This design was run with modified .lib files in place of the original ASAP7 PDK's. Gate delays, capacitances and power were changed (see the excerpt below), so these are not the results of the original ASAP7. The PDK's .lef, .gds and wire RC files are unchanged.

===== config.mk =====
export PLATFORM = asap7
export DESIGN_NAME = cmos_frame_writer
export DESIGN_NICKNAME = d
export VERILOG_FILES = /design/src/rtl/cmos_pkg.sv /design/src/rtl/cmos_pixel_packer.sv /design/src/rtl/cmos_frame_writer.sv
export SDC_FILE = /design/constraint.sdc
export NUM_CORES = 1
export LEC_CHECK = 0
export ABC_AREA = 1
export BC_NLDM_LIB_FILES = /design/modified/asap7sc7p5t_AO_RVT_FF_nldm_211120.lib /design/modified/asap7sc7p5t_INVBUF_RVT_FF_nldm_220122.lib /design/modified/asap7sc7p5t_OA_RVT_FF_nldm_211120.lib /design/modified/asap7sc7p5t_SIMPLE_RVT_FF_nldm_211120.lib /design/modified/asap7sc7p5t_SEQ_RVT_FF_nldm_220123.lib
export CAP_MARGIN = 20
export CORE_AREA = 2.5 2.5 14.3 14.5
export CORNER = BC
export CTS_CLUSTER_SIZE = 24
export DETAILED_ROUTE_END_ITERATION = 10
export DIE_AREA = 0 0 16.8 17
export DONT_BUFFER_PORTS = 1
export PLACE_DENSITY = 0.72
export SLEW_MARGIN = 40
export SYNTH_ARGS = -nofsm -noshare
export SYNTH_HDL_FRONTEND = slang
export SYNTH_HIERARCHICAL = 1
export SYNTH_MINIMUM_KEEP_SIZE = 0
export SYNTH_SLANG_ARGS = --single-unit

===== constraint.sdc =====
# times in ps, capacitances in fF
create_clock -name clk_i -period 390 [get_ports clk_i]
set_input_delay 19.5 -clock clk_i [delete_from_list [all_inputs] [get_ports clk_i]]
set_output_delay 19.5 -clock clk_i [all_outputs]
set_load 2 [all_outputs]

===== src/rtl/cmos_pkg.sv =====
// rtl/cmos_pkg.sv - shared types and constants for the camera capture path
package cmos_pkg;

  localparam int RGB444_W = 12;

  typedef enum logic [1:0] {
    RGB565 = 2'b00,
    RGB444 = 2'b01,
    GRAY   = 2'b10
  } pixel_mode_t;

  typedef enum logic {
    IDLE   = 1'b0,
    ACTIVE = 1'b1
  } capture_state_t;

  // The unused 11 encoding behaves as RGB565.
  function automatic pixel_mode_t decode_mode(input logic [1:0] raw);
    case (raw)
      2'b01:   decode_mode = RGB444;
      2'b10:   decode_mode = GRAY;
      default: decode_mode = RGB565;
    endcase
  endfunction

endpackage


===== src/rtl/cmos_pixel_packer.sv =====
// rtl/cmos_pixel_packer.sv - pairs camera bytes and converts them to RGB444
module cmos_pixel_packer
  import cmos_pkg::*;
(
  input  logic                clk_i,
  input  logic                reset_i,
  input  logic                clear_i,
  input  logic                byte_valid_i,
  input  logic [7:0]          byte_i,
  input  pixel_mode_t         mode_i,
  output logic                phase_o,
  output logic [RGB444_W-1:0] pixel_o
);

  logic [7:0]          byte0_q;
  logic [RGB444_W-1:0] pixel_n;

  // Build the 12-bit word from the stored first byte and the incoming second byte
  always_comb begin
    pixel_n = '0;
    case (mode_i)
      RGB444:  pixel_n = {byte0_q[3:0], byte_i};
      GRAY:    pixel_n = {3{byte0_q[7:4]}};
      default: pixel_n = {byte0_q[7:4], byte0_q[2:0], byte_i[7], byte_i[4:1]};
    endcase
  end

  // Even phase stores byte0, odd phase registers the finished pixel
  always_ff @(posedge clk_i) begin
    if (reset_i) begin
      phase_o <= 1'b0;
      byte0_q <= '0;
      pixel_o <= '0;
    end else if (clear_i) begin
      phase_o <= 1'b0;
    end else if (byte_valid_i) begin
      if (!phase_o) begin
        byte0_q <= byte_i;
        phase_o <= 1'b1;
      end else begin
        pixel_o <= pixel_n;
        phase_o <= 1'b0;
      end
    end
  end

endmodule


===== src/rtl/cmos_frame_writer.sv =====
// rtl/cmos_frame_writer.sv - camera byte stream to banked VRAM capture engine
module cmos_frame_writer
  import cmos_pkg::*;
#(
  parameter  int ACTIVE_COLUMNS  = 640,
  parameter  int ACTIVE_ROWS     = 480,
  parameter  int DECIMATE        = 2,
  parameter  int DOUBLE_BUFFER   = 1,
  parameter  int VRAM_DATA_WIDTH = 12,
  localparam int FRAME_WORDS     = (ACTIVE_COLUMNS/DECIMATE)*(ACTIVE_ROWS/DECIMATE),
  localparam int VRAM_ADDR_WIDTH = $clog2((DOUBLE_BUFFER+1)*FRAME_WORDS)
) (
  input  logic                       clk_i,
  input  logic                       reset_i,
  input  logic                       vsync_cmos_i,
  input  logic                       href_cmos_i,
  input  logic                       byte_valid_i,
  input  logic [7:0]                 pixel_data_cmos_i,
  input  logic                       capture_en_i,
  input  logic [1:0]                 mode_i,
  input  logic                       err_clr_i,
  output logic                       wr_en_o,
  output logic [VRAM_ADDR_WIDTH-1:0] wr_addr_o,
  output logic [VRAM_DATA_WIDTH-1:0] wr_data_o,
  output logic                       frame_done_o,
  output logic                       display_bank_o,
  output logic                       line_err_o,
  output logic                       frame_err_o
);

  // Counters saturate one past the active size so over-long lines/frames stay detectable.
  localparam int XW = $clog2(ACTIVE_COLUMNS + 2);
  localparam int YW = $clog2(ACTIVE_ROWS + 2);
  localparam int DW = (DECIMATE > 1) ? $clog2(DECIMATE) : 1;

  localparam logic [XW-1:0] X_END = XW'(ACTIVE_COLUMNS);
  localparam logic [XW-1:0] X_SAT = XW'(ACTIVE_COLUMNS + 1);
  localparam logic [YW-1:0] Y_END = YW'(ACTIVE_ROWS);
  localparam logic [YW-1:0] Y_SAT = YW'(ACTIVE_ROWS + 1);
  localparam logic [DW-1:0] D_LAST = DW'(DECIMATE - 1);
  localparam logic [VRAM_ADDR_WIDTH-1:0] BANK1_BASE = VRAM_ADDR_WIDTH'(FRAME_WORDS);

  capture_state_t state_q, state_n;
  pixel_mode_t    mode_q;

  logic vsync_q, vsync_qq, href_q;
  logic vsync_rise, vsync_fall, href_fall;

  logic [XW-1:0]              x_cnt;
  logic [YW-1:0]              y_cnt;
  logic [DW-1:0]              x_mod, y_mod;
  logic [VRAM_ADDR_WIDTH-1:0] wcount;
  logic                       write_bank;
  logic                       line_err_frame;

  logic                       frame_start, frame_end, frame_ok;
  logic                       accept, pixel_strobe, keep;
  logic                       line_bad, line_err_set, frame_err_set;
  logic                       packer_clear, phase;
  logic [RGB444_W-1:0]        pixel;
  logic [VRAM_ADDR_WIDTH-1:0] bank_base;

  // Vsync edges use a two-stage history so frame_done lands two cycles after vsync rises
  always_ff @(posedge clk_i) begin
    if (reset_i) begin
      vsync_q  <= 1'b0;
      vsync_qq <= 1'b0;
      href_q   <= 1'b0;
    end else begin
      vsync_q  <= vsync_cmos_i;
      vsync_qq <= vsync_q;
      href_q   <= href_cmos_i;
    end
  end

  assign vsync_rise = vsync_q & ~vsync_qq;
  assign vsync_fall = ~vsync_q & vsync_qq;
  assign href_fall  = href_q & ~href_cmos_i;

  assign frame_start   = (state_q == IDLE) && vsync_fall && capture_en_i;
  assign frame_end     = (state_q == ACTIVE) && vsync_rise;
  assign frame_ok      = (y_cnt == Y_END) && !line_err_frame;
  assign accept        = (state_q == ACTIVE) && href_cmos_i && byte_valid_i;
  assign pixel_strobe  = accept && phase;
  assign keep          = pixel_strobe && (x_cnt < X_END) && (y_cnt < Y_END) &&
                         (x_mod == '0) && (y_mod == '0);
  assign line_bad      = (x_cnt != X_END) || phase;
  assign line_err_set  = (state_q == ACTIVE) && href_fall && line_bad;
  assign frame_err_set = frame_end && !frame_ok;
  assign packer_clear  = frame_start || ((state_q == ACTIVE) && href_fall);
  assign bank_base     = write_bank ? BANK1_BASE : '0;

  cmos_pixel_packer u_packer (
    .clk_i        (clk_i),
    .reset_i      (reset_i),
    .clear_i      (packer_clear),
    .byte_valid_i (accept),
    .byte_i       (pixel_data_cmos_i),
    .mode_i       (mode_q),
    .phase_o      (phase),
    .pixel_o      (pixel)
  );

  assign wr_data_o = pixel;

  // Capture state register
  always_ff @(posedge clk_i) begin
    if (reset_i) state_q <= IDLE;
    else         state_q <= state_n;
  end

  // Frame starts on a qualified vsync fall and ends on the next vsync rise
  always_comb begin
    state_n = state_q;
    case (state_q)
      IDLE:    if (frame_start) state_n = ACTIVE;
      ACTIVE:  if (vsync_rise)  state_n = IDLE;
      default: state_n = IDLE;
    endcase
  end

  // Position counters, VRAM write port, bank swapping and completion pulse
  always_ff @(posedge clk_i) begin
    if (reset_i) begin
      mode_q         <= RGB565;
      x_cnt          <= '0;
      y_cnt          <= '0;
      x_mod          <= '0;
      y_mod          <= '0;
      wcount         <= '0;
      line_err_frame <= 1'b0;
      wr_en_o        <= 1'b0;
      wr_addr_o      <= '0;
      frame_done_o   <= 1'b0;
      write_bank     <= (DOUBLE_BUFFER != 0);
      display_bank_o <= 1'b0;
    end else begin
      wr_en_o      <= 1'b0;
      frame_done_o <= 1'b0;
      if (frame_start) begin
        mode_q         <= decode_mode(mode_i);
        x_cnt          <= '0;
        y_cnt          <= '0;
        x_mod          <= '0;
        y_mod          <= '0;
        wcount         <= '0;
        line_err_frame <= 1'b0;
      end else if (state_q == ACTIVE) begin
        if (pixel_strobe) begin
          if (x_cnt != X_SAT) x_cnt <= x_cnt + 1'b1;
          x_mod <= (x_mod == D_LAST) ? '0 : x_mod + 1'b1;
          if (keep) begin
            wr_en_o   <= 1'b1;
            wr_addr_o <= bank_base + wcount;
            wcount    <= wcount + 1'b1;
          end
        end
        if (href_fall) begin
          x_cnt <= '0;
          x_mod <= '0;
          if (y_cnt != Y_SAT) y_cnt <= y_cnt + 1'b1;
          y_mod <= (y_mod == D_LAST) ? '0 : y_mod + 1'b1;
          if (line_bad) line_err_frame <= 1'b1;
        end
        if (frame_end && frame_ok) begin
          frame_done_o <= 1'b1;
          if (DOUBLE_BUFFER != 0) begin
            display_bank_o <= write_bank;
            write_bank     <= ~write_bank;
          end
        end
      end
    end
  end

  // Sticky error flags; a new error in the same cycle as a clear keeps the flag set
  always_ff @(posedge clk_i) begin
    if (reset_i) begin
      line_err_o  <= 1'b0;
      frame_err_o <= 1'b0;
    end else begin
      if (line_err_set)   line_err_o <= 1'b1;
      else if (err_clr_i) line_err_o <= 1'b0;
      if (frame_err_set)  frame_err_o <= 1'b1;
      else if (err_clr_i) frame_err_o <= 1'b0;
    end
  end

endmodule


===== asap7_excerpts/config.mk =====
# From asap7/config.mk (excerpt)
# The design's config.mk overrides what is set with ?=.
export DONT_USE_CELLS          = *x1p*_ASAP7* *xp*_ASAP7*
export DONT_USE_CELLS          += SDF* ICG*
export PLACE_DENSITY ?= 0.60
export MIN_ROUTING_LAYER       ?= M2
export MIN_CLK_ROUTING_LAYER   ?= M4
export MAX_ROUTING_LAYER       ?= M7

===== asap7_excerpts/tech.lef =====
# From asap7/lef/asap7_tech_1x_201209.lef (excerpt)
LAYER M1
  TYPE ROUTING ;
  DIRECTION VERTICAL ;
  PITCH 0.036 ;
  WIDTH 0.018 ;
END M1
LAYER M2
  TYPE ROUTING ;
  DIRECTION HORIZONTAL ;
  WIDTH 0.018 ;
  PITCH 0.045 0.036 ;
END M2
LAYER M3
  TYPE ROUTING ;
  DIRECTION VERTICAL ;
  PITCH 0.036 ;
  WIDTH 0.018 ;
END M3
LAYER M4
  TYPE ROUTING ;
  DIRECTION HORIZONTAL ;
  PITCH 0.048 ;
  WIDTH 0.024 ;
END M4
LAYER M5
  TYPE ROUTING ;
  DIRECTION VERTICAL ;
  PITCH 0.048 ;
  WIDTH 0.024 ;
END M5
LAYER M6
  TYPE ROUTING ;
  DIRECTION HORIZONTAL ;
  PITCH 0.064 ;
  WIDTH 0.032 ;
END M6
LAYER M7
  TYPE ROUTING ;
  DIRECTION VERTICAL ;
  PITCH 0.064 ;
  WIDTH 0.032 ;
  TYPE ROUTING ;
  DIRECTION VERTICAL ;
END M7
# From asap7/lef/asap7sc7p5t_28_R_1x_220121a.lef (excerpt)
SITE asap7sc7p5t
  CLASS CORE ;
  SIZE 0.054 BY 0.270 ;
END asap7sc7p5t

===== asap7_excerpts/setRC.tcl =====
# From asap7/setRC.tcl (excerpt)
# Resistance in kohm and capacitance in fF, per um of wire. Final timing uses extracted values instead.
set_layer_rc -layer M2 -resistance 4.62311E-02 -capacitance 1.84542E-01
set_layer_rc -layer M3 -resistance 3.63251E-02 -capacitance 1.53955E-01
set_layer_rc -layer M4 -resistance 2.03083E-02 -capacitance 1.89434E-01
set_layer_rc -layer M5 -resistance 1.93005E-02 -capacitance 1.71593E-01
set_layer_rc -layer M6 -resistance 1.18619E-02 -capacitance 1.76146E-01
set_layer_rc -layer M7 -resistance 1.25311E-02 -capacitance 1.47030E-01
set_wire_rc -signal -resistance 3.23151E-02 -capacitance 1.73323E-01
set_wire_rc -clock -resistance 5.13971E-02 -capacitance 1.44549E-01

===== asap7_excerpts/modified/cells.lib =====
/* modified .lib: these are not the original PDK's values */
/* Excerpt of the modified library that the flow read. It holds, for a selection of cell families,
   the type with the most total area after synthesis (run 1). It also covers part of the worst setup
   path after layout (run 1). Delay tables are given for some arcs of that path, cut to the rows and
   columns near its slews and loads. The other tables are samples, cut to their first index points.
   All files have the units and conditions of the first. Other cells, attributes and tables are
   omitted. */
/* /design/modified/asap7sc7p5t_AO_RVT_FF_nldm_211120.lib (modified) */
library (asap7sc7p5t_AO_RVT_FF_nldm_211120) {
  delay_model : table_lookup;
  capacitive_load_unit (1,ff);
  leakage_power_unit : "1pW";
  time_unit : "1ps";
  voltage_unit : "1V";
  nom_voltage : 0.77;
  lu_table_template (delay_template_7x7_x1) {
    variable_1 : input_net_transition;
    variable_2 : total_output_net_capacitance;
  }
  cell (AO21x1_ASAP7_75t_R) {
    area : 0.08748;
    pin (Y) {
      direction : output;
      function : "(A1 * A2) + (B)";
      timing () {
        related_pin : "A1";
        timing_sense : positive_unate;
        timing_type : combinational;
        cell_fall (delay_template_7x7_x1) {
          index_1 ("80, 160");
          index_2 ("0.72, 1.44, 2.88");
          values ( \
            "24.8241, 26.8845, 30.1886", \
            "32.4572, 34.6632, 38.1999" \
          );
        }
      }
    }
    pin (A1) {
      direction : input;
      capacitance : 0.607608;
      rise_capacitance : 0.607608;
      fall_capacitance : 0.599365;
    }
    pin (A2) {
      direction : input;
      capacitance : 0.62149;
      rise_capacitance : 0.62149;
      fall_capacitance : 0.621321;
    }
    pin (B) {
      direction : input;
      capacitance : 0.621774;
      rise_capacitance : 0.614282;
      fall_capacitance : 0.621774;
    }
  }
  cell (AOI21x1_ASAP7_75t_R) {
    area : 0.11664;
    leakage_power () {
      value : 89.6798;
    }
    pin (Y) {
      direction : output;
      function : "(!A1 * !B) + (!A2 * !B)";
    }
    pin (A1) {
      direction : input;
      capacitance : 1.21499;
      rise_capacitance : 1.19881;
      fall_capacitance : 1.21499;
    }
    pin (A2) {
      direction : input;
      capacitance : 1.06797;
      rise_capacitance : 1.06706;
      fall_capacitance : 1.06797;
    }
    pin (B) {
      direction : input;
      capacitance : 1.21679;
      rise_capacitance : 1.21679;
      fall_capacitance : 1.21435;
    }
  }
}
/* /design/modified/asap7sc7p5t_INVBUF_RVT_FF_nldm_220122.lib (modified) */
library (asap7sc7p5t_INVBUF_RVT_FF_nldm_211120) {
  lu_table_template (delay_template_7x7_x1) {
    variable_1 : input_net_transition;
    variable_2 : total_output_net_capacitance;
  }
  cell (BUFx3_ASAP7_75t_R) {
    area : 0.08748;
    leakage_power () {
      value : 216.572;
    }
    pin (Y) {
      direction : output;
      function : "A";
      timing () {
        related_pin : "A";
        timing_sense : positive_unate;
        timing_type : combinational;
        cell_rise (delay_template_7x7_x1) {
          index_1 ("5, 10, 20");
          index_2 ("1.44, 2.88");
          values ( \
            "11.8311, 13.5361", \
            "13.3904, 15.0732", \
            "16.142, 17.8449" \
          );
        }
      }
    }
    pin (A) {
      direction : input;
      capacitance : 0.908502;
      rise_capacitance : 0.908309;
      fall_capacitance : 0.908502;
    }
  }
  cell (INVx1_ASAP7_75t_R) {
    area : 0.04374;
    leakage_power () {
      value : 28.7023;
    }
    pin (Y) {
      direction : output;
      function : "!A";
    }
    pin (A) {
      direction : input;
      capacitance : 0.984551;
      rise_capacitance : 0.984496;
      fall_capacitance : 0.984551;
    }
  }
  cell (INVx4_ASAP7_75t_R) {
    area : 0.08748;
    pin (Y) {
      direction : output;
      function : "!A";
      timing () {
        related_pin : "A";
        timing_sense : negative_unate;
        timing_type : combinational;
        cell_rise (delay_template_7x7_x1) {
          index_1 ("20, 40");
          index_2 ("2.88, 5.76");
          values ( \
            "7.53044, 10.2233", \
            "9.97938, 13.5369" \
          );
        }
      }
    }
    pin (A) {
      direction : input;
      capacitance : 3.73435;
      rise_capacitance : 3.73435;
      fall_capacitance : 3.72904;
    }
  }
}
/* /design/modified/asap7sc7p5t_OA_RVT_FF_nldm_211120.lib (modified) */
library (asap7sc7p5t_OA_RVT_FF_nldm_211120) {
  lu_table_template (delay_template_7x7_x1) {
    variable_1 : input_net_transition;
    variable_2 : total_output_net_capacitance;
  }
  power_lut_template (power_template_7x7_x1) {
    variable_1 : input_transition_time;
    variable_2 : total_output_net_capacitance;
  }
  cell (OA21x2_ASAP7_75t_R) {
    area : 0.10206;
    leakage_power () {
      value : 100.634;
    }
    pin (Y) {
      direction : output;
      function : "(A1 * B) + (A2 * B)";
      timing () {
        related_pin : "A1";
        timing_sense : positive_unate;
        timing_type : combinational;
        cell_rise (delay_template_7x7_x1) {
          index_1 ("5, 10, 20");
          index_2 ("1.44, 2.88, 5.76");
          values ( \
            "8.67905, 10.0833, 12.4887", \
            "9.49003, 10.8946, 13.2981", \
            "11.0449, 12.435, 14.8336" \
          );
        }
      }
      internal_power () {
        related_pin : "B";
        when : "(!A1 * A2)";
        rise_power (power_template_7x7_x1) {
          index_1 ("5, 10, 20");
          index_2 ("1.44, 2.88");
          values ( \
            "0.252054, 0.263718", \
            "0.245205, 0.256095", \
            "0.239684, 0.247477" \
          );
        }
      }
    }
    pin (A1) {
      direction : input;
      capacitance : 0.760579;
      rise_capacitance : 0.750448;
      fall_capacitance : 0.760579;
    }
    pin (A2) {
      direction : input;
      capacitance : 0.797643;
      rise_capacitance : 0.797643;
      fall_capacitance : 0.797558;
    }
    pin (B) {
      direction : input;
      capacitance : 0.782675;
      rise_capacitance : 0.782675;
      fall_capacitance : 0.77398;
    }
  }
}
/* /design/modified/asap7sc7p5t_SIMPLE_RVT_FF_nldm_211120.lib (modified) */
library (asap7sc7p5t_SIMPLE_RVT_FF_nldm_250407) {
  lu_table_template (delay_template_7x7) {
    variable_1 : input_net_transition;
    variable_2 : total_output_net_capacitance;
  }
  power_lut_template (power_template_7x7) {
    variable_1 : input_transition_time;
    variable_2 : total_output_net_capacitance;
  }
  cell (AND2x2_ASAP7_75t_R) {
    area : 0.08748;
    cell_leakage_power : 74.9394;
    leakage_power () {
      value : 74.9394;
    }
    pin (Y) {
      direction : output;
      function : "(A * B)";
      timing () {
        related_pin : "A";
        timing_sense : positive_unate;
        timing_type : combinational;
        cell_rise (delay_template_7x7) {
          index_1 ("5, 10, 20");
          index_2 ("1.44, 2.88");
          values ( \
            "13.1938, 15.453", \
            "14.0745, 16.3315", \
            "15.6461, 17.9151" \
          );
        }
      }
    }
    pin (A) {
      direction : input;
      capacitance : 0.831325;
      rise_capacitance : 0.831325;
      fall_capacitance : 0.814727;
    }
    pin (B) {
      direction : input;
      capacitance : 0.848206;
      rise_capacitance : 0.846924;
      fall_capacitance : 0.848206;
    }
  }
  cell (NAND2x1_ASAP7_75t_R) {
    area : 0.08748;
    cell_leakage_power : 94.9296;
    leakage_power () {
      value : 94.9296;
    }
    pin (Y) {
      direction : output;
      function : "(!A) + (!B)";
      timing () {
        related_pin : "A";
        timing_sense : negative_unate;
        timing_type : combinational;
        cell_rise (delay_template_7x7) {
          index_1 ("5, 10, 20");
          index_2 ("0.72, 1.44");
          values ( \
            "7.21209, 9.0742", \
            "8.7364, 10.6096", \
            "11.4337, 13.6625" \
          );
        }
      }
    }
    pin (A) {
      direction : input;
      capacitance : 1.1653;
      rise_capacitance : 1.1653;
      fall_capacitance : 1.12893;
    }
    pin (B) {
      direction : input;
      capacitance : 1.16699;
      rise_capacitance : 1.16526;
      fall_capacitance : 1.16699;
    }
  }
  cell (NOR2x1_ASAP7_75t_R) {
    area : 0.08748;
    cell_leakage_power : 35.3221;
    leakage_power () {
      value : 35.3221;
    }
    pin (Y) {
      direction : output;
      function : "(!A * !B)";
      internal_power () {
        related_pin : "B";
        rise_power (power_template_7x7) {
          index_1 ("5, 10");
          index_2 ("0.72, 1.44, 2.88");
          values ( \
            "0.49536, 0.506808, 0.516015", \
            "0.482633, 0.492126, 0.504637" \
          );
        }
      }
    }
    pin (A) {
      direction : input;
      capacitance : 1.53611;
      rise_capacitance : 1.48438;
      fall_capacitance : 1.53611;
    }
    pin (B) {
      direction : input;
      capacitance : 1.55691;
      rise_capacitance : 1.55691;
      fall_capacitance : 1.55414;
    }
  }
  cell (NOR2x2_ASAP7_75t_R) {
    area : 0.1458;
    pin (Y) {
      direction : output;
      function : "(!A * !B)";
      timing () {
        related_pin : "A";
        timing_sense : negative_unate;
        timing_type : combinational;
        cell_rise (delay_template_7x7) {
          index_1 ("10, 20");
          index_2 ("46.08, 92.16");
          values ( \
            "51.9607, 98.7255", \
            "53.9149, 100.71" \
          );
        }
      }
    }
    pin (A) {
      direction : input;
      capacitance : 2.97272;
      rise_capacitance : 2.87468;
      fall_capacitance : 2.97272;
    }
    pin (B) {
      direction : input;
      capacitance : 3.13948;
      rise_capacitance : 3.13948;
      fall_capacitance : 3.13353;
    }
  }
  cell (OR4x1_ASAP7_75t_R) {
    area : 0.10206;
    cell_leakage_power : 101.069;
    leakage_power () {
      value : 101.069;
    }
    pin (Y) {
      direction : output;
      function : "(A) + (B) + (C) + (D)";
      timing () {
        related_pin : "C";
        timing_sense : positive_unate;
        timing_type : combinational;
        cell_fall (delay_template_7x7) {
          index_1 ("20, 40, 80");
          index_2 ("2.88, 5.76");
          values ( \
            "29.2549, 35.8327", \
            "31.8632, 38.5109", \
            "35.9113, 42.696" \
          );
        }
      }
    }
    pin (A) {
      direction : input;
      capacitance : 0.84744;
      rise_capacitance : 0.84744;
      fall_capacitance : 0.84544;
    }
    pin (B) {
      direction : input;
      capacitance : 0.791602;
      rise_capacitance : 0.776766;
      fall_capacitance : 0.791602;
    }
    pin (C) {
      direction : input;
      capacitance : 0.789911;
      rise_capacitance : 0.773569;
      fall_capacitance : 0.789911;
    }
    pin (D) {
      direction : input;
      capacitance : 0.813271;
      rise_capacitance : 0.795504;
      fall_capacitance : 0.813271;
    }
  }
  cell (XOR2x2_ASAP7_75t_R) {
    area : 0.16038;
    cell_leakage_power : 129.33;
    leakage_power () {
      value : 129.33;
    }
    pin (Y) {
      direction : output;
      function : "(A * !B) + (!A * B)";
      timing () {
        related_pin : "A";
        timing_sense : non_unate;
        timing_type : combinational;
        cell_rise (delay_template_7x7) {
          index_1 ("5, 10, 20");
          index_2 ("1.44, 2.88, 5.76");
          values ( \
            "18.7767, 20.8782, 24.4554", \
            "19.9694, 22.0742, 25.6508", \
            "22.0438, 24.1503, 27.7291" \
          );
        }
      }
    }
    pin (A) {
      direction : input;
      capacitance : 1.12528;
      rise_capacitance : 1.03815;
      fall_capacitance : 1.12528;
    }
    pin (B) {
      direction : input;
      capacitance : 1.22237;
      rise_capacitance : 1.22237;
      fall_capacitance : 1.21498;
    }
  }
}
/* /design/modified/asap7sc7p5t_SEQ_RVT_FF_nldm_220123.lib (modified) */
library (asap7sc7p5t_SEQ_RVT_FF_nldm_220123) {
  lu_table_template (delay_template_7x7) {
    variable_1 : input_net_transition;
    variable_2 : total_output_net_capacitance;
  }
  power_lut_template (passive_power_template_7x1) {
    variable_1 : input_transition_time;
  }
  cell (DFFHQNx1_ASAP7_75t_R) {
    area : 0.2916;
    leakage_power () {
      value : 162.754;
    }
    pin (QN) {
      direction : output;
      function : "IQN";
      timing () {
        related_pin : "CLK";
        timing_sense : non_unate;
        timing_type : rising_edge;
        cell_fall (delay_template_7x7) {
          index_1 ("20, 40");
          index_2 ("5.76, 11.52");
          values ( \
            "39.9068, 50.7058", \
            "42.7681, 53.5596" \
          );
        }
      }
    }
    pin (CLK) {
      direction : input;
      capacitance : 0.668173;
      rise_capacitance : 0.662335;
      fall_capacitance : 0.668173;
      internal_power () {
        when : "(!D * !QN)";
        fall_power (passive_power_template_7x1) {
          index_1 ("5, 10");
          values ( \
            "0.598549, 0.593718" \
          );
        }
      }
    }
    pin (D) {
      direction : input;
      capacitance : 0.795328;
      rise_capacitance : 0.795328;
      fall_capacitance : 0.792648;
    }
    ff (IQN,IQNN) {
      clocked_on : "CLK";
      next_state : "!D";
    }
  }
}

Results with the modified .lib:
# Yosys cells after proc, flatten, opt, wreduce, memory -nomap -nowiden
# Cells that the tools add are included.
[op_classes]
addsub = 6
order_cmp = 2
eq_ne = 8
n_mux = 19
bitwise = 14
n_reduce_logical = 37
[ops]
columns = ["cell", "n"]
rows = [
  ["two-way mux 10 bit", 3],
  ["case mux 12 bit (2 select lines)", 1],
  ["AND reduction 3 bit", 7],
  ["inequality test 10 bit, second input constant", 2],
  ["adder 17 x 18 -> 18 bit", 1],
  ["adder 18 x 1 -> 18 bit, second input constant", 1],
  ["two-way mux 17 bit", 1],
  ["logical AND 1 bit", 15],
  ["two-way mux 1 bit", 12],
  ["inverter 1 bit", 11],
  ["adder 10 x 1 -> 10 bit, second input constant", 1],
  ["< comparator 10 bit, second input constant", 1],
  ["adder 9 x 1 -> 9 bit, second input constant", 1],
  ["== test 9 bit, second input constant", 1],
  ["< comparator 9 bit, second input constant", 1],
  ["inequality test 9 bit, second input constant", 1],
  ["nonzero test 2 bit", 4],
  ["== test 2 x 1 -> 1 bit, second input constant", 2],
  ["== test 2 bit, second input constant", 2],
  ["case mux 2 bit (2 select lines)", 1],
  ["AND reduction 2 bit", 2],
  ["AND reduction 4 bit", 1],
  ["OR reduction 2 bit", 2],
  ["OR reduction 4 bit", 1],
  ["6 further kinds", 11],
]
[word_totals]
register_bits = 91
output_inout_bits = 35
elab_cells = 107

# Longest topological paths before layout
# Gate-level depths: netlist (run 1).
[logic_depth]
depth_word = 8
mapped_depth = 9
mapped_depth_nobuf = 8

# Hierarchy
# Netlist (run 1), hierarchy kept.
[modules_own_cells]
columns = ["module", "instances", "cells_per_inst", "area_per_inst_um2", "seq_area_each_um2"]
rows = [
  ["cmos_frame_writer", 1, 483, 57.678, 20.412],
  ["cmos_pixel_packer", 1, 130, 16.854, 6.124],
]

# Worst setup path after synthesis (run 1)
# Ideal clock, no wire load.
[synth_path]
kind = "flip-flop to flip-flop"
start = "register u_packer.phase_o"
end = "register wr_addr_o[15]"
setup_time_ps = 10.8
arrival_time_ps = 156.8
slack_ps = 222.4
path_stages_with_launch = 9
synth_period_minus_slack_ps = 167.6
cell_sequence = "DFFHQNx1 INVx4 INVx1 OR4x1 NOR2x2 BUFx6f OA21x2 AND2x2 OA21x2"
[synth_between]
elab_chain_len = 6
[synth_rtl]
columns = ["element", "line", "text"]
rows = [
  ["start: declaration", "cmos_pixel_packer.sv:11", "output logic phase_o,"],
  ["start signal: assignment", "cmos_pixel_packer.sv:31", "phase_o <= 1'b0;"],
  ["start signal: assignment", "cmos_pixel_packer.sv:35", "phase_o <= 1'b0;"],
  ["start signal: assignment", "cmos_pixel_packer.sv:39", "phase_o <= 1'b1;"],
  ["logical AND 1 bit *", "cmos_frame_writer.sv:84", "assign pixel_strobe = accept && phase;"],
  ["logical AND 1 bit (3 in a row)", "cmos_frame_writer.sv:85", "assign keep = pixel_strobe && (x_cnt < X_END) && (y_cnt < Y_END) &&"],
  ["logical AND 1 bit", "cmos_frame_writer.sv:86", "(x_mod == '0) && (y_mod == '0);"],
  ["AND reduction 4 bit (no source line) *", "--", ""],
  ["end signal: assignment", "cmos_frame_writer.sv:154", "wr_addr_o <= bank_base + wcount;"],
  ["end: declaration", "cmos_frame_writer.sv:23", "output logic [VRAM_ADDR_WIDTH-1:0] wr_addr_o,"],
]
# Every way passes the cells marked *; elsewhere a longest branch is shown, timed or not.
# A chain may end at the register's enable or synchronous reset.

# Worst setup path in the final report (run 1)
[layout_path]
start = "register u_packer.phase_o"
end = "register wcount[0]"
[layout_between]
elab_chain_len = 6
[layout_rtl]
columns = ["element", "line", "text"]
rows = [
  ["logical AND 1 bit *", "cmos_frame_writer.sv:84", ""],
  ["logical AND 1 bit (3 in a row)", "cmos_frame_writer.sv:85", ""],
  ["logical AND 1 bit", "cmos_frame_writer.sv:86", ""],
  ["AND reduction 3 bit (no source line) *", "--", ""],
  ["end signal: assignment", "cmos_frame_writer.sv:155", "wcount <= wcount + 1'b1;"],
  ["end: declaration", "cmos_frame_writer.sv:52", "logic [VRAM_ADDR_WIDTH-1:0] wcount;"],
]
# Marks and branches as above.

# The excerpt's cells in the synthesized netlist (run 1)
[synth_cell_usage]
columns = ["cell_type", "n", "total_area_um2"]
rows = [
  ["DFFHQNx1", 91, 26.536],
  ["OA21x2", 81, 8.267],
  ["NOR2x1", 81, 7.086],
  ["NAND2x1", 54, 4.724],
  ["INVx1", 102, 4.461],
  ["AOI21x1", 22, 2.566],
  ["AND2x2", 19, 1.662],
  ["XOR2x2", 10, 1.604],
  ["AO21x1", 11, 0.962],
  ["OR4x1", 9, 0.919],
  ["BUFx3", 9, 0.787],
  ["NOR2x2", 2, 0.292],
  ["INVx4", 1, 0.087],
  ["other types (23)", 121, 14.580],
  ["all cells", 613, 74.533],
]

# Cell delays on the worst setup path of the routed design (run 1)
# Extracted parasitics: loads include the wires, and delays are computed at the effective capacitance, not at the whole load.
[layout_path_start]
kind = "flip-flop to flip-flop"
launch_clock_arrival_ps = 53.8
[layout_path_arcs]
columns = ["cell_type", "arc", "edge_in_out", "input_wire_delay_ps", "input_transition_ps", "output_load_fF", "cell_delay_ps", "t_out_ps"]
rows = [
  ["DFFHQNx1", "CLK to QN", "rise to fall", 0.0, 25.2, 7.75, 44.1, 97.9],
  ["INVx4", "A to Y", "fall to rise", 0.5, 36.4, 5.02, 11.8, 110.2],
  ["INVx1", "A to Y", "rise to fall", 0.7, 15.5, 3.90, 13.7, 124.5],
  ["OR4x1", "C to Y", "fall to fall", 0.2, 20.7, 3.16, 29.8, 154.5],
  ["NOR2x2", "A to Y", "fall to rise", 0.4, 19.2, 53.00, 43.1, 198.0],
  ["INVx2", "A to Y", "rise to fall", 30.8, 165.6, 22.35, 58.9, 287.7],
  ["AO21x1", "A1 to Y", "fall to fall", 2.5, 90.3, 1.58, 28.2, 318.4],
  ["NOR2x1", "B to Y", "fall to rise", 0.1, 11.3, 0.86, 6.3, 324.8],
]
[layout_capture]
arrival_time_ps = 324.8
required_time_ps = 437.2
slack_ps = 112.4

Results with the modified .lib:
==> flow_summary.ini, run 1 <==
[status]
status = completed

[sta]
period_minus_slack_ps = 278
hold_viol_final = 0
skew_ps = 4.46
relSlewSlack_pct = 47.6
hold_ws_ps = 3.35
tightest_slew_ps = 168
fin_tns_setup_ps = 0
max_clock_freq_mhz = 3600
slew_viol_final = 0
final-setup-viol-count = 0
rsz0062_at_grt = false
setup_ws_ps = 112
fin_crit_sh_pct = 71.2

[placement]
post-place-cells = 676
place.gp.congestion = 0.541
io_buffers = 0
post-place-ws_ps = 127
place_hpwl_um = 992

[yosys]
synth_seq_cells = 91
syn_area_um2 = 74.5
ys_warn_count = 33
ys_top_cells_by_count = 102 x INVx1, 91 x DFFHQNx1, 81 x NOR2x1, 81 x OA21x2, 54 x NAND2x1
synth_top_flop_cell = DFFHQNx1
synth.most_common_cell = INVx1
synth.avg_cell_area_um2 = 0.122
yosysSeqAreaShare_pct = 35.6
synth_cell_types = 36
yosys-top-cells-area = DFFHQNx1 36%, OA21x2 11%, NOR2x1 9.5%
yosysTopAreaCell = DFFHQNx1
synth.top_cell.area_share_pct = 35.6
async_flop_share_pct = 0
syn_inst = 613
syn-num-nets = 630

[clocking]
cts_tree = built
cts_buffers = 9
cts_setup_buffers = 0
clk_latency_ps = 54
clkTransAtPathRegs_ps = 25
cts_root_buf = BUFx4
cts-htree-levels = 3
cts_sinks = 91
clockBufferDepth = 2

[setup_path]
path_cells = INVx4 > INVx1 > OR4x1 > NOR2x2 > INVx2 > AO21x1 > NOR2x1
cp-end-kind = flip-flop
start_kind = flip-flop
crit_path_max_fanout = 42
critPathTopFamily = buffers and inverters
cp_num_buf_inv = 3
criticalPathCategory = reg2reg
crit_path_max_incr_delay_ps = 59
crit_arrival_ps = 325
required_ps = 437
crit_cells = 7
cp_slowest_cell = INVx2
reg2regPathDepth = 7

[min_path]
min_path_type = in2reg
hold-path-cell-count = 4

[pwr]
ir_drop_uv = 2630
fin_total_pwr_mw = 0.566
leakagePower_nw = 53.4
power_density_nw_per_um2 = 7010

[routing]
wl_m2_um = 596
drc = 0
wl_m4_um = 100
first_iter_violations = 214
wl_m3_um = 634
top_layer = M5
ant_nets = 0
wl_per_cell_um = 1.84
vias = 4953
wl_mm = 1.38
viasPerCell = 6.60
firstDrtPassIters = 3

[layout]
drive_gt1_share_pct = 34.0
n_antenna_cell = 0
nNetsFinal = 677
stdcell_count = 751
area.growth.synth_to_final_pct = 8.20

[floorplan]
rows = 43
die_area_um2 = 286
core_um2 = 136
die_h_um = 17
fp.dieW_um = 16.8
ioPinCount = 52
initial_utilization_pct = 54.8

[global_route]
grt_pass1_wl_mm = 2.24
grt_max_degree = 43
grt_pass1_vias = 4614
overflow = 0
gr-usage-all-layers_pct = 6.00

[job]
cap_violations = 0
-- cell families after synthesis --
group | Yosys count | synth area share [%]
AND/OR/NAND/NOR | 195 | 24.8
AO/OA/AOI/OAI | 183 | 27.4
buffers and inverters | 134 | 10.1
XOR/XNOR | 10 | 2.15
flip-flops | 91 | 35.6
-- layout make-up --
cell class / instances / area (µm²)
flip-flops and latches: 91 / 26.5
clock inverters: 2 / 0.160
fillers: 727 / 55.4
clock buffers: 14 / 1.62
multi-input cells: 388 / 40.5
well taps: 86 / 2.51
inverters: 111 / 5.03
repair buffers: 59 / 4.30
-- power by group --
part           internal, mW  leakage (nW)  switching (mW)
clock network        0.0870          2.21           0.152
logic                0.0141          35.1          0.0236
registers             0.287          16.2         0.00199
total                 0.388          53.4           0.177
-- worst register-to-register path, stage delays in order, from the launching register on --
cell	delay [ps]
DFFHQNx1	44
INVx4	12
INVx1	14
OR4x1	30
NOR2x2	44
INVx2	90
AO21x1	31
NOR2x1	6
-- per-stage QoR --
stage / util, % / cell area (µm²)
floorplan: - / 74.5
global placement: 54.8 / 74.6
detailed placement: 54.8 / 74.6
CTS: 59.3 / 80.6
global route: 59.3 / 80.6
finish: 59.3 / 80.6
-- layer usage --
layer,global-route usage [%],vias to the layer above
M7,0,-
M6,0,0
M5,2.26,0
M4,2.07,38
M3,11.2,160
M2,13.7,2693
M1,-,2062
-- cells in the final DEF, fill, tap and decap left out, types with 3 or more instances in the layout --
cell type,instances
OA21x2,81
AND2x2,19
DFFHQNx1,91
NOR3x1,7
NAND2x1,54
OR3x1,4
AND3x1,6
NOR2x1,81
AOI211x1,3
AO21x1,11
AOI21x1,22
OAI21x1,35
NAND2x2,5
OA211x2,19
OR4x1,9
INVx1,102
BUFx2,61
INVx2,7
BUFx4,9
XOR2x2,10
OAI22x1,8
-- registers in the layout, indices dropped and copies added, names as in the netlist, 2 cells and up --
signal and count:
wcount 18, wr_addr_o 18, u_packer/pixel_o 12, x_cnt 10, y_cnt 9, u_packer/byte0_q 8
mode_q 2
-- final timing paths --
kind	slack, ps	from	to
setup / recovery	112	u_packer/phase_o	wcount[0]
hold / removal	3	vsync_cmos_i	vsync_q
setup reg to reg	112	u_packer/phase_o	wcount[0]
hold reg to reg	32	y_mod	y_mod
-- timing repair --
item	4_1_cts	5_1_grt
hold buffers	59	0
gates resized for setup	0	0
setup endpoints to repair	0	0
hold endpoints to repair	40	0
(Power assumes the default switching activity.)
==> run 2: changes to the inputs <==
--- a/config.mk
+++ b/config.mk
@@ -14,7 +14,7 @@
 export DETAILED_ROUTE_END_ITERATION = 10
 export DIE_AREA = 0 0 16.8 17
 export DONT_BUFFER_PORTS = 1
-export PLACE_DENSITY = 0.72
+export PLACE_DENSITY = 0.74
 export SLEW_MARGIN = 40
 export SYNTH_ARGS = -nofsm -noshare
 export SYNTH_HDL_FRONTEND = slang
==> constraint.sdc (replaced) <==
# times in ps, capacitances in fF
create_clock -name clk_i -period 225 [get_ports clk_i]
set_input_delay 11.25 -clock clk_i [delete_from_list [all_inputs] [get_ports clk_i]]
set_output_delay 11.25 -clock clk_i [all_outputs]
set_load 2 [all_outputs]
Results with the modified .lib:
==> run 2 against run 1 <==
Against the previous run: global-route usage up 0.060 points; sequential cell count stayed put; sequential share of layout area is 0.57 points lower; clock power grew 66%; utilization increased by 1.1 points; combinational power is 83% higher; non-clock buffer count grew 19; design area is 1.8% higher; register-to-register slack got worse by 83 ps; final cell count grew 2.5%; sequential power up 73%; via count up 3.1%; largest cell class unchanged; largest power group unchanged.
==> flow_summary.ini, run 2 (synthesized netlist as in run 1, its figures left out) <==
[status]
status = completed

[pwr]
power_frac_comb_pct = 7.1
clockPowerShare_pct = 41.0
ir_drop_uv = 5940
power_density_nw_per_um2 = 11800
leakagePower_nw = 55.6
fin_total_pwr_mw = 0.968
switchingPower_mw = 0.305
internal-power_mw = 0.663
netSwitchingFraction_pct = 31.5
seqPwrFrac_pct = 51.8

[layout]
drive_gt1_share_pct = 35.8
nNetsFinal = 696
area.growth.synth_to_final_pct = 10.1
final_cell_mix = 102 x INVx1, 91 x DFFHQNx1, 81 x NOR2x1, 81 x OA21x2, 75 x BUFx2
mostFrequentLayoutCell = INVx1
n_antenna_cell = 0
largest_registers = wcount x18, wr_addr_o x18, u_packer/pixel_o x12

[floorplan]
ioPinCount = 52
initial_utilization_pct = 54.8
die_h_um = 17
core_um2 = 136
die_area_um2 = 286
rows = 43
fp.dieW_um = 16.8

[sta]
hold_ws_ps = 3.46
hold_viol_final = 0
tightest_slew_ps = 87.7
final-setup-viol-count = 0
rsz0062_at_grt = false
skew_ps = 4.70
fin_crit_sh_pct = 87.1
relSlewSlack_pct = 72.6
fin_tns_setup_ps = 0
max_clock_freq_mhz = 5100
slew_viol_final = 0
setup_ws_ps = 29.1
period_minus_slack_ps = 196

[clocking]
clkTransAtPathRegs_ps = 24
cts_root_buf = BUFx4
cts_buffers = 9
cts_setup_buffers = 0
cts_tree = built
cts-resized-gates = 0
clk_latency_ps = 54
cts_sinks = 91
clockBufferDepth = 2
cts-htree-levels = 3

[placement]
io_buffers = 0
place.gp.congestion = 0.549
place_hpwl_mm = 1.02
post-place-ws_ps = 32.6

[global_route]
gr-usage-all-layers_pct = 6.06
grt_pass1_vias = 4755
grt_max_degree = 25
grt_pass1_wl_mm = 2.29
overflow = 0

[setup_path]
criticalPathCategory = reg2reg
cpMostUsedCell = OA21x2
crit_path_max_incr_delay_ps = 44
crit_arrival_ps = 243
start_kind = flip-flop
path_cells = INVx4 > INVx1 > OR4x1 > NOR2x2 > BUFx3 > OA21x2 > AND2x2 > OA21x2
critPathTopFamily = simple AND/OR/NAND/NOR gates
cp_num_buf_inv = 3
cp_slowest_cell = DFFHQNx1
required_ps = 272
cp-end-kind = flip-flop
crit_path_max_fanout = 15

[routing]
wl_m4_um = 111
wl_m2_um = 579
ant_nets = 0
wl_mm = 1.41
drc = 0
firstDrtPassIters = 4
vias = 5109
wl_m3_um = 672
wl_per_cell_um = 1.83
viasPerCell = 6.64
first_iter_violations = 86

[min_path]
min_path_type = in2reg

[job]
cap_violations = 0
==> run 2: cell types whose count changed in the layout (fill, tap and decap cells not counted), sizes merged <==
| cell | delta |
|---|---|
| BUF | +18 |
| INV | +1 |
==> run 2: power groups by stage <==
stage          clock network, mW  registers [mW]  logic [mW]
6_report                   0.397           0.501      0.0691
5_1_grt                    0.420           0.502      0.0721
4_1_cts                    0.402           0.501      0.0689
3_5_place_dp                   0           0.522      0.0452
3_3_place_gp                   0           0.522      0.0448
2_1_floorplan                  0           0.522      0.0438
==> run 2: through the flow <==
step	instance area (µm²)	std cells	util, %
floorplan	74.5	613	-
global placement	75.1	682	55.2
detailed placement	75.1	682	55.2
CTS	82.1	770	60.3
global route	82.1	770	60.3
finish	82.1	770	60.3
==> run 2: routing by layer <==
| layer | GRT usage (%) | share of wire [%] | vias up |
|---|---|---|---|
| M5 | 1.97 | 3.1 | 0 |
| M1 | - | - | 2100 |
| M7 | 0 | 0 | - |
| M4 | 1.88 | 7.9 | 39 |
| M3 | 11.8 | 48 | 236 |
| M2 | 13.8 | 41 | 2734 |
| M6 | 0 | 0 | 0 |
==> run 2: worst paths after layout <==
path	start	end	slack, ps	cells after the start
worst min register to register	y_mod	y_mod	32	1
worst max-delay path	u_packer/phase_o	wr_addr_o[15]	29	8
worst min-delay path	reset_i	vsync_qq	3	3
worst max register to register	u_packer/phase_o	wr_addr_o[15]	29	8
==> run 2: cell type report <==
cell class,count,area (µm²)
clock buffers,13,1.46
fillers,690,54.0
multi-input cells,388,40.5
inverters,111,5.03
repair buffers,78,5.83
flip-flops and latches,91,26.5
well taps,86,2.51
clock inverters,3,0.219
==> run 2: repair_timing <==
| item | in CTS | in global routing |
|---|---|---|
| endpoints found under the setup margin | 0 | 0 |
| hold buffers | 72 | 0 |
| hold endpoints to repair | 47 | 0 |
==> run 2: tightest hold or removal path, delay by kind of cell <==
family	cells	cell delay (ps)
buffers and inverters	2	40
AND/OR/NAND/NOR	1	10
==> run 3: changes to the inputs <==
--- a/config.mk
+++ b/config.mk
@@ -14,6 +14,7 @@
 export DETAILED_ROUTE_END_ITERATION = 10
 export DIE_AREA = 0 0 16.8 17
 export DONT_BUFFER_PORTS = 1
+export MAX_ROUTING_LAYER = M5
 export PLACE_DENSITY = 0.74
 export SLEW_MARGIN = 40
 export SYNTH_ARGS = -nofsm -noshare
Results with the modified .lib:
==> run 3 against run 2 <==
Against the previous run: sequential power is essentially flat; utilization down 0.18 points; sequential share of layout area rose by 0.098 points.
==> flow_summary.ini, run 3 (synthesized netlist as in run 1, its figures left out) <==
[global_route]
gr-usage-all-layers_pct = 7.98
grt_max_degree = 25
overflow = 0
grt_pass1_vias = 4795
grt_pass1_wl_mm = 2.30

[placement]
dpl_cell_area_um2 = 75.1
place.gp.congestion = 0.618
place_hpwl_mm = 1.02
post-place-ws_ps = 32.2
io_buffers = 0
post-place-cells = 682

[layout]
stdcell_count = 770
final_cell_mix = 102 x INVx1, 91 x DFFHQNx1, 81 x NOR2x1, 81 x OA21x2, 75 x BUFx2
drive_gt1_share_pct = 35.8
final_util_pct = 60.1
n_fill_cell = 699
final_cell_area_um2 = 81.8
mostFrequentLayoutCell = INVx1
n_antenna_cell = 0
nNetsFinal = 696
area.growth.synth_to_final_pct = 9.78
largest_registers = wcount x18, wr_addr_o x18, u_packer/pixel_o x12

[clocking]
cts_tree = built
cts_buffers = 9
cts_sinks = 91
clkTransAtPathRegs_ps = 24
clk_latency_ps = 55
cts_setup_buffers = 0
cts_root_buf = BUFx4
clockBufferDepth = 2
cts-htree-levels = 3

[floorplan]
die_h_um = 17
ioPinCount = 52
fp.dieW_um = 16.8
core_um2 = 136
rows = 43
initial_utilization_pct = 54.8
die_area_um2 = 286

[setup_path]
cp_num_buf_inv = 3
cp_slowest_cell = DFFHQNx1
criticalPathCategory = reg2reg
crit_arrival_ps = 242
crit_path_max_incr_delay_ps = 44
crit_cells = 8
cpMostUsedCell = OA21x2
critPathTopFamily = simple AND/OR/NAND/NOR gates
start_kind = flip-flop
path_cells = INVx4 > INVx1 > OR4x1 > NOR2x2 > BUFx3 > OA21x2 > AND2x2 > OA21x2
cp-end-kind = flip-flop
required_ps = 273
reg2regPathDepth = 8
crit_path_max_fanout = 15

[sta]
max_clock_freq_mhz = 5140
hold_ws_ps = 3.35
relSlewSlack_pct = 73.5
tightest_slew_ps = 84.9
fin_crit_sh_pct = 86.4
slew_viol_final = 0
hold_viol_final = 0
skew_ps = 5.04
setup_ws_ps = 30.5
rsz0062_at_grt = false
final-setup-viol-count = 0
fin_tns_setup_ps = 0
period_minus_slack_ps = 194

[min_path]
min_path_type = in2reg
hold-path-cell-count = 3

[pwr]
fin_total_pwr_mw = 0.935
leakagePower_nw = 55.1
ir_drop_uv = 4750
power_density_nw_per_um2 = 11400

[routing]
first_iter_violations = 90
firstDrtPassIters = 4
wl_per_cell_um = 1.84
viasPerCell = 6.60
drc = 0
vias = 5079
wl_mm = 1.42
ant_nets = 0

[status]
status = completed

[job]
cap_violations = 0
## run 3: cell types whose count changed in the layout (fill, tap and decap cells not counted)
| cell | delta |
|---|---|
| INVx4 | +1 |
| INVx3 | -1 |
| BUFx16f | -1 |
| INVx2 | +1 |
## run 3: worst min-delay path: cells and delay by family
family / cells / cell delay, ps
buffers and inverters: 2 / 41
AND/OR/NAND/NOR: 1 / 11
## run 3: metal layers
metal	routed length (µm)	track usage, %
M4	113	1.96
M6	0	-
M3	676	12.1
M2	582	13.7
M7	0	-
M5	44	2.00
## run 3: final timing paths
path	endpoint	startpoint	slack, ps
max	wr_addr_o[15]	u_packer/phase_o	31
min	vsync_qq	reset_i	3
max reg2reg	wr_addr_o[15]	u_packer/phase_o	31
min reg2reg	y_mod	y_mod	32
## run 3: repair_timing
| item | CTS | global route |
|---|---|---|
| hold buffers | 72 | 0 |
| hold endpoints to repair | 48 | 0 |
| resized for setup | 0 | 0 |
## run 3: final cells by class
cell class | count | area (µm²) | share of cell area, %
multi-input combinational | 388 | 40.5 | 49.5
clock buffer | 12 | 1.14 | 1.39
sequential | 91 | 26.5 | 32.4
inverter | 111 | 5.03 | 6.15
clock inverter | 4 | 0.292 | 0.356
timing repair buffer | 78 | 5.83 | 7.13
tap | 86 | 2.51 | 3.06
## run 3: report_power, final
| group | total, mW | switching [mW] | internal, mW |
|---|---|---|---|
| registers | 0.501 | 0.00331 | 0.498 |
| clock network | 0.365 | 0.260 | 0.105 |
| logic | 0.0690 | 0.0425 | 0.0265 |
